==> config.mk <==
export PLATFORM = ihp-sg13g2
export DESIGN_NAME = axis_arb_rr
export DESIGN_NICKNAME = d
export VERILOG_FILES = /design/src/rtl/axis_arb_rr.sv
export SDC_FILE = /design/constraint.sdc
export NUM_CORES = 1
export LEC_CHECK = 0
export BUFFER_PORTS_ARGS = -buffer_cell sg13g2_buf_1
export CAP_MARGIN = 10
export CORE_AREA = 25 25 107 110
export DETAILED_ROUTE_END_ITERATION = 8
export DIE_AREA = 0 0 132 135
export GPL_ROUTABILITY_DRIVEN = 0
export PLACE_DENSITY = 0.78
export SYNTH_ARGS = -nofsm -noshare
export SYNTH_HDL_FRONTEND = slang
export SYNTH_SLANG_ARGS = --single-unit
==> constraint.sdc <==
create_clock -name clk -period 0.88 [get_ports clk]
set_clock_uncertainty 0.05 [all_clocks]
set_input_delay 0.044 -clock clk [delete_from_list [all_inputs] [get_ports clk]]
set_output_delay 0.044 -clock clk [all_outputs]
set_load 0.02 [all_outputs]
==> src/rtl/axis_arb_rr.sv <==
// rtl/axis_arb_rr.sv - packet-level round-robin arbiter sharing one AXI-stream path
module axis_arb_rr #(
  parameter int NUM_PORTS  = 4,
  parameter int DATA_WIDTH = 32,
  parameter int ID_WIDTH   = 2
) (
  input  logic                            clk,
  input  logic                            rst_n,
  input  logic [NUM_PORTS-1:0]            s_axis_tvalid,
  output logic [NUM_PORTS-1:0]            s_axis_tready,
  input  logic [NUM_PORTS*DATA_WIDTH-1:0] s_axis_tdata,
  input  logic [NUM_PORTS-1:0]            s_axis_tlast,
  output logic                            m_axis_tvalid,
  input  logic                            m_axis_tready,
  output logic [DATA_WIDTH-1:0]           m_axis_tdata,
  output logic                            m_axis_tlast,
  output logic [ID_WIDTH-1:0]             m_axis_tid,
  output logic                            grant_active
);

  typedef enum logic {
    ST_IDLE = 1'b0,
    ST_BUSY = 1'b1
  } state_t;

  state_t               state_q, state_d;
  logic [ID_WIDTH-1:0]  grant_q, grant_d;
  logic [ID_WIDTH-1:0]  ptr_q, ptr_d;
  logic [ID_WIDTH-1:0]  pick;
  logic [NUM_PORTS-1:0] req_rot;
  logic                 last_beat;
  int                   off;
  int                   sum;

  // Round-robin pick: rotate requests so bit 0 is the port just after the last
  // winner, take the lowest set bit, then map the offset back to a port index.
  always_comb begin
    req_rot = NUM_PORTS'({2{s_axis_tvalid}} >> (int'(ptr_q) + 1));
    off     = 0;
    for (int i = NUM_PORTS - 1; i >= 0; i--) begin
      if (req_rot[i]) begin
        off = i;
      end
    end
    sum = int'(ptr_q) + 1 + off;
    if (sum >= NUM_PORTS) begin
      sum = sum - NUM_PORTS;
    end
    pick = ID_WIDTH'(sum);
  end

  // State register: grant and pointer only move at arbitration / packet end.
  always_ff @(posedge clk or negedge rst_n) begin
    if (!rst_n) begin
      state_q <= ST_IDLE;
      grant_q <= '0;
      ptr_q   <= ID_WIDTH'(NUM_PORTS - 1);
    end else begin
      state_q <= state_d;
      grant_q <= grant_d;
      ptr_q   <= ptr_d;
    end
  end

  // Next state: grant on any request in IDLE, release on the tlast handshake.
  always_comb begin
    state_d   = state_q;
    grant_d   = grant_q;
    ptr_d     = ptr_q;
    last_beat = (state_q == ST_BUSY) & s_axis_tvalid[grant_q] &
                m_axis_tready & s_axis_tlast[grant_q];
    case (state_q)
      ST_IDLE: begin
        if (|s_axis_tvalid) begin
          grant_d = pick;
          state_d = ST_BUSY;
        end
      end
      ST_BUSY: begin
        if (last_beat) begin
          ptr_d   = grant_q;
          state_d = ST_IDLE;
        end
      end
      default: state_d = ST_IDLE;
    endcase
  end

  // Outputs: zero-latency mux of the granted port; handshake only while BUSY.
  always_comb begin
    m_axis_tvalid = 1'b0;
    s_axis_tready = '0;
    m_axis_tdata  = s_axis_tdata[int'(grant_q)*DATA_WIDTH +: DATA_WIDTH];
    m_axis_tlast  = s_axis_tlast[grant_q];
    if (state_q == ST_BUSY) begin
      m_axis_tvalid          = s_axis_tvalid[grant_q];
      s_axis_tready[grant_q] = m_axis_tready;
    end
  end

  assign m_axis_tid   = grant_q;
  assign grant_active = (state_q == ST_BUSY);

endmodule

**Word-level counts from Yosys, hierarchy flattened**

Cells that the tools add are included.

- Flip-flop bits (word level): 5

- Add/sub/neg operators: 3
- Magnitude comparators: 3
- Shift-type cells: 2
- Multiplexer cells: 16
- Bitwise operators: 5
- Reduce and logical (&&, ||, !) cells: 4

Operators by type and width:

| kind | number |
|---|---|
| $shiftx 128x8->32 | 1 |
| $shr 8x32->4 | 1 |
| $mux 2 | 5 |
| $mux 1 | 6 |
| $add 3x2->4 | 1 |
| $and 4x4->4 | 1 |
| $bmux 1 s2 | 2 |
| $ge 4x3->1 const B | 1 |
| $mux 4 | 1 |
| $reduce_and 2->1 | 2 |
| $reduce_or 4->1 | 1 |
| $add 2x1->3 const B | 1 |
| $and 1x1->1 | 3 |
| $lt 2x3->1 const B | 1 |
| $demux 1 s2 | 1 |
| $ge 2x1->1 const B | 1 |
| $pmux 1 s2 | 1 |
| $sub 2x1->2 const B | 1 |
| $logic_and 1x1->1 | 1 |
| $not 1->1 | 1 |

**Logic depth before layout (Yosys ltp)**

Gate-level depths: netlist of run 1.

- Word-level depth: 9
- Depth in mapped cells: 5
- Mapped depth without buffers: 4

**Least setup slack after synthesis of run 1**

Ideal clock, no wire load.

- Path kind: register to register
- Start: register grant_q[1] (netlist: m_axis_tid[1])
- End: register ptr_q[0]
- Setup time: 0.122 ns
- Arrival time: 0.957 ns
- Slack: -0.249 ns
- Stages on the path, launching flop included: 6
- Buffers on the path: 1
- Period minus slack after synthesis: 1.129 ns
- Cell sequence: dfrbpq_1 -> buf_16 -> mux4_1 -> and2_1 -> nand2b_2 -> mux2_1

- Elaborated cells on any way between the ends: 8
- Those cells by class: mux (4); bitwise (3); reduce/logical (1)

RTL lines:

| what | RTL line | text |
|---|---|---|
| start: declaration | 27 | `logic [ID_WIDTH-1:0] grant_q, grant_d;` |
| start signal: assignment | 60 | `grant_q <= grant_d;` |
| $bmux 1 s2 | - |  |
| $mux 1 | - |  |
| net m_axis_tlast | 16 | `output logic m_axis_tlast,` |
| $and 1x1->1 | 71 | `m_axis_tready & s_axis_tlast[grant_q];` |
| $reduce_and 2->1 (no source line) | - |  |
| end signal: assignment | 57 | `ptr_q <= ID_WIDTH'(NUM_PORTS - 1);` |
| end signal: assignment | 61 | `ptr_q <= ptr_d;` |
| end: declaration | 28 | `logic [ID_WIDTH-1:0] ptr_q, ptr_d;` |

The timed path passes the listed nets, and every way through them passes these cells. The select of a mux whose other input is x is not followed.
A chain may end at the register's enable or synchronous reset.

**Worst setup path after layout of run 1**

- Start: register grant_q[1] (netlist: m_axis_tid[1])
- End: output port m_axis_tdata[8]

- Longest elaborated chain between the ends: 1

Ends and longest elaborated chain:

| what | RTL line | text |
|---|---|---|
| $shiftx 128x8->32 | 93 | `m_axis_tdata = s_axis_tdata[int'(grant_q)*DATA_WIDTH +: DATA_WIDTH];` |
| end: declaration | 15 | `output logic [DATA_WIDTH-1:0] m_axis_tdata,` |

No other way between the ends.

==> results of run 1 <==
registers in the layout (all words and copies together), names as in the netlist:
| name | count |
|---|---|
| m_axis_tid | 2 |
| grant_active | 1 |
| ptr_q | 2 |
layout make-up:
cell class | count | area share (%)
clock inverters | 1 | 0.137
clock buffers | 3 | 1.10
repair buffers | 207 | 50.2
inverters | 4 | 0.595
flip-flops and latches | 5 | 6.32
multi-input cells | 69 | 41.7
metal layers:
layer / up-vias / GRT usage, % / share of wire (%)
Metal4: 0 / 0.0794 / 2.0
Metal3: 43 / 12.5 / 41
Metal2: 734 / 22.3 / 57
Metal1: 816 / - / -
Metal5: - / 0 / 0
worst register-to-register path: cells and delay by family, from the launching register on:
kind                   cells  stage delay (ps)
buffers and inverters      2              190
multiplexers               2              290
flip-flops                 1              210
AND/OR/NAND/NOR            2              140
cell usage after synthesis:
cell type,number,area (µm²)
nand2_1,3,21.8
nor2_1,6,43.5
nand2b_2,1,14.5
a221oi_1,1,14.5
and2_1,2,18.1
buf_1,2,14.5
inv_1,4,21.8
xnor2_1,1,14.5
nand3_1,1,9.07
nand2b_1,4,36.3
buf_16,1,45.4
mux2_1,2,36.3
dfrbpq_1,5,245
a21oi_1,4,36.3
nand3b_1,1,12.7
mux4_1,34,1300
o21ai_1,5,45.4
nand4_1,1,10.9
buf_2,5,45.4
a21o_1,1,12.7
nor3_1,2,18.1
power groups by stage:
stage	sequential (µW)	combinational (µW)	clock, µW
after floorplan	568	2610	0
after global placement	549	3760	0
after detailed placement	551	3810	0
after CTS	548	4310	196
after global routing	572	4850	209
final	557	4610	192
cells by family after synthesis:
logic type	Yosys count
multiplexers	36
AND/OR/NAND/NOR	21
buffers and inverters	12
AO/OA/AOI/OAI	11
flip-flops	5
XOR/XNOR	1
worst paths after layout:
path,from,endpoint,cells after the start
hold reg to reg,ptr_q[0],ptr_q[0],1
min in group clk,m_axis_tready,grant_active,3
setup reg to reg,m_axis_tid[1],ptr_q[0],6
max in group asynchronous,rst_n,grant_active,1
setup / recovery,m_axis_tid[1],m_axis_tdata[8],4
hold / removal,rst_n,m_axis_tid[0],1
metrics by stage:
step / TNS (ps) / hold slack (ps)
finish: -3740 / 109
global route: -5410 / 123
CTS: -3800 / 110
detailed placement: -173 / 269
global placement: -77.3 / 260
floorplan: -2230 / 91.0
what timing repair did:
action | CTS | global route
gates resized for setup | 47 | 19
setup buffers | 7 | 2
cloned | 0 | 0
endpoints found under the hold margin | 0 | 0
endpoints found under the setup margin | 40 | 44
pin swaps | 0 | 0
==> impl_metrics.toml, run 1 <==
[critical_path]
worstSetupStartpointType = "flip-flop"
slowest_stage = "mux4_1"
crit_required_ps = 790
cp-end-kind = "output pin"
path_buf_inv = 3
cp_data_arrival_time_ps = 920
critPathMaxFanout = 8
slowest_delay_ps = 260
cp_cell_sequence = "buf_8, buf_16, mux4_1, buf_8"
cp_top_family = "buffers and inverters"
path_common_cell = "buf_8"
r2r_setup_slack_ps = -120
worstSetupPathType = "reg -> out"

[synthesis]
avgSynthCellArea_um2 = 23.4
synth_comb_area_leader = "multiplexers"
synth_seq_cells = 5
synthMuxAreaShare_pct = 66.2
ys_seq_area_share_pct = 12.2
synth_area_mm2 = 0.00201
ys_types = 21
synth_simple_gate_area_share_pct = 9.20
yosys_warnings = 1
synth_compound_area_share_pct = 5.41
syn_nets = 225
synthCells = 86
synth_xor_area_share_pct = 0.721

[sta]
worstMarginPinSlew_ps = 144
worst_slack_ps = -136
hold_violations = 0
maxSlewHeadroom_pct = 94.3
drv_fanout = 0
fmax_ghz = 0.985
fin_crit_ps = 1020
period_share_pct = 115
setup_viol = 39
finalMaxSlewViolations = 0
rsz0062_at_grt = "yes"

[drt]
wl_mm = 11.4
vias = 1593
wl_metal2_mm = 6.53
viasPerCell = 5.51
postRouteAntennaNets = 0
wire_per_inst_um = 39.5
dr_wl_metal4_um = 223
first_pass_iters = 4
drcViolationCount = 0
drt-initial-drc-count = 126
wl_metal3_mm = 4.67

[grt]
grt_pass1_vias = 1792
grt_pass1_wl_mm = 15.6
grt_overflow = 0
track_usage_pct = 8.41
grt_max_degree = 9
antenna_found_initial = 0

[place]
placedCellCount = 277
place_area_mm2 = 0.00351
hpwlAfterDp_mm = 10.6
io_buffers = 179
dp_slack_ps = -28.7

[power]
swShare_pct = 36.7
clockPowerShare_pct = 3.6
seq_power_share_pct = 10.4
p_sw_uw = 1970
power.internal_uw = 3390
peakVddDrop_uv = 8900
combPwrFrac_pct = 86.0
p_total_uw = 5360
cellPowerDensity_mw_per_mm2 = 1350
p_leak_uw = 0.208

[floorplan]
pin_count = 180
num_rows = 22
dieArea_mm2 = 0.0178
die_w_um = 132
start_util_pct = 29.8
coreArea_mm2 = 0.00675
taps = 0
die_y_um = 135

[layout]
multi_input_area_mm2 = 0.00165
fin_area_mm2 = 0.00396
layout.cells.non_filler = 289
drive_above_1_share_pct = 23.9
layout_common_cells = "buf_1, buf_2, mux4_1, buf_8"
n_antenna_cell = 0
fill_cells = 378
layout_commonest_cell = "buf_1"
ff_latch_area_um2 = 250
final_util_pct = 58.7
synthToLayoutAreaGrowth_pct = 96.9
final_net_count = 429

[clocking]
hold_buffers = 0
cts_root_buffer = "buf_4"
cts_tree = "built"
clock_latency_ps = 160
path_clk_slew_ps = 30
h-tree-depth = 1
cts_made_buffers = 3
cts_sinks = 5
cts_buffer_depth = 2

[worst_hold_path]
hp-class = "in -> async"

[job]
cap_viol_max_count = 0

[outcome]
status = "complete, but fails checks"
violations = "setup timing"
Power figures use the tool's default switching activity.
==> run 2, diff against run 1 <==
PLACE_DENSITY = 0.82   (was 0.78)
==> run 2 against run 1 <==
- the flow still finishes with violations (setup timing)
- worst hold slack better by 2.9 ps
- register-to-register slack worse by 20 ps
- first-iteration DRC count up 7.1%
- power up 6.2%
- flip-flop and latch count unchanged
- setup slack worse by 6.5 ps
- non-clock buffer count down 1
- critical endpoint is now ptr_q[1]
==> impl_metrics.toml, run 2 (synthesis results as in run 1) <==
[layout]
final_util_pct = 60.8
layout_common_cells = "buf_1, mux4_1, buf_2, buf_8"
ff_latch_area_um2 = 250
final_net_count = 428
synthToLayoutAreaGrowth_pct = 104
multi_input_area_mm2 = 0.00166
drive_above_1_share_pct = 25.3
layout_commonest_cell = "buf_1"
fill_cells = 349
n_antenna_cell = 0

[grt]
grt_overflow = 0
top_usage_layer = "Metal2"
use_metal3_pct = 11.9
track_usage_pct = 8.36
grt_pass1_vias = 1755
antenna_found_initial = 0
use_metal2_pct = 22.9
grt_max_degree = 9
grt_pass1_wl_mm = 15.5
use_metal4_pct = 0.185

[clocking]
cts_tree = "built"
cts_sinks = 5
cts_root_buffer = "buf_4"
cts_buffer_depth = 2
path_clk_slew_ps = 30
clock_latency_ps = 160
h-tree-depth = 1
cts_made_buffers = 3
hold_buffers = 0

[sta]
finalMaxSlewViolations = 0
worstMarginPinSlew_ps = 173
period_share_pct = 116
maxSlewHeadroom_pct = 93.1
worst_slack_ps = -142
hold_violations = 0
fmax_ghz = 0.978
fin_crit_ps = 1020
drv_fanout = 0
setup_viol = 41
rsz0062_at_grt = "yes"

[critical_path]
worstSetupPathType = "reg -> reg"
critPathMaxFanout = 4
cp_cell_sequence = "buf_8, mux4_1, and2_2, nand2b_2, mux2_1"
worstSetupStartpointType = "flip-flop"
r2r_start = "m_axis_tid[1]"
crit_start = "m_axis_tid[1]"
path_buf_inv = 1
slowest_delay_ps = 230
slowest_stage = "dfrbpq_2"
cp_data_arrival_time_ps = 1010
cp-end-kind = "flip-flop"
r2r_setup_slack_ps = -140
crit_required_ps = 870
ff2ff_path_depth = 5
r2r-end = "ptr_q[1]"
cp_top_family = "multiplexers"

[drt]
vias = 1640
postRouteAntennaNets = 0
first_pass_iters = 4
drt-initial-drc-count = 135
viasPerCell = 5.69
drcViolationCount = 0
wire_per_inst_um = 39.7
wl_mm = 11.4

[floorplan]
die_y_um = 135
die_w_um = 132
taps = 0
coreArea_mm2 = 0.00675
pin_count = 180
dieArea_mm2 = 0.0178
start_util_pct = 29.8
num_rows = 22

[power]
p_total_uw = 5690
p_leak_uw = 0.205
cellPowerDensity_mw_per_mm2 = 1390
peakVddDrop_uv = 11600

[place]
io_buffers = 179
hpwlAfterDp_mm = 10.3

[job]
cap_viol_max_count = 0

[worst_hold_path]
hp-class = "in -> async"

[outcome]
status = "complete, but fails checks"
violations = "setup timing"
==> run 2: worst max path at each step <==
| stage | end | slack [ps] | depth (start not counted) |
|---|---|---|---|
| 6_report | ptr_q[1] | -140 | 5 |
| 2_1_floorplan | ptr_q[0] | -190 | 5 |
| 5_1_grt | ptr_q[1] | -180 | 5 |
| 4_1_cts | ptr_q[1] | -140 | 5 |
| 3_3_place_gp | ptr_q[0] | -10 | 4 |
| 3_5_place_dp | ptr_q[1] | -70 | 5 |
==> run 2: timing repair <==
action                     in CTS  in global routing
gates resized for setup        54                 22
setup endpoints to repair      42                 44
setup buffers                   5                  2
pin swaps                       0                  4
==> run 2: layout make-up <==
| type | instances | share of cell area, % |
|---|---|---|
| timing repair buffer | 206 | 51.5 |
| multi-input combinational | 69 | 40.5 |
| sequential | 5 | 6.11 |
| clock buffer | 3 | 1.06 |
| inverter | 4 | 0.664 |
| clock inverter | 1 | 0.133 |
==> run 2: stage by stage <==
stage | instances | hold slack, ps | cell area (µm²) | worst slack [ps] | setup TNS [ps]
4_1_cts | 286 | 101 | 3890 | -135 | -4220
5_1_grt | 288 | 118 | 4100 | -176 | -5920
2_1_floorplan | 86 | 91.0 | 2030 | -187 | -2230
6_report | 288 | 112 | 4100 | -142 | -4410
3_5_place_dp | 277 | 266 | 3550 | -67.1 | -200
3_3_place_gp | 277 | 262 | 3550 | -13.4 | -26.0
==> run 2: worst register-to-register path, stage delays in order (launching register included) <==
cell and delay (ps):
dfrbpq_2 230, buf_8 90, mux4_1 230, and2_2 110
nand2b_2 40, mux2_1 160
==> run 2: power by group <==
part	internal, µW	switching (µW)
sequential	462	99.9
clock	127	64.0
combinational	3060	1880
total	3650	2050
==> run 2: per-layer routing <==
| metal | part of all wire (%) | routed length, µm |
|---|---|---|
| Metal5 | 0 | 0 |
| Metal4 | 2.4 | 279 |
| Metal3 | 39 | 4490 |
| Metal2 | 58 | 6660 |
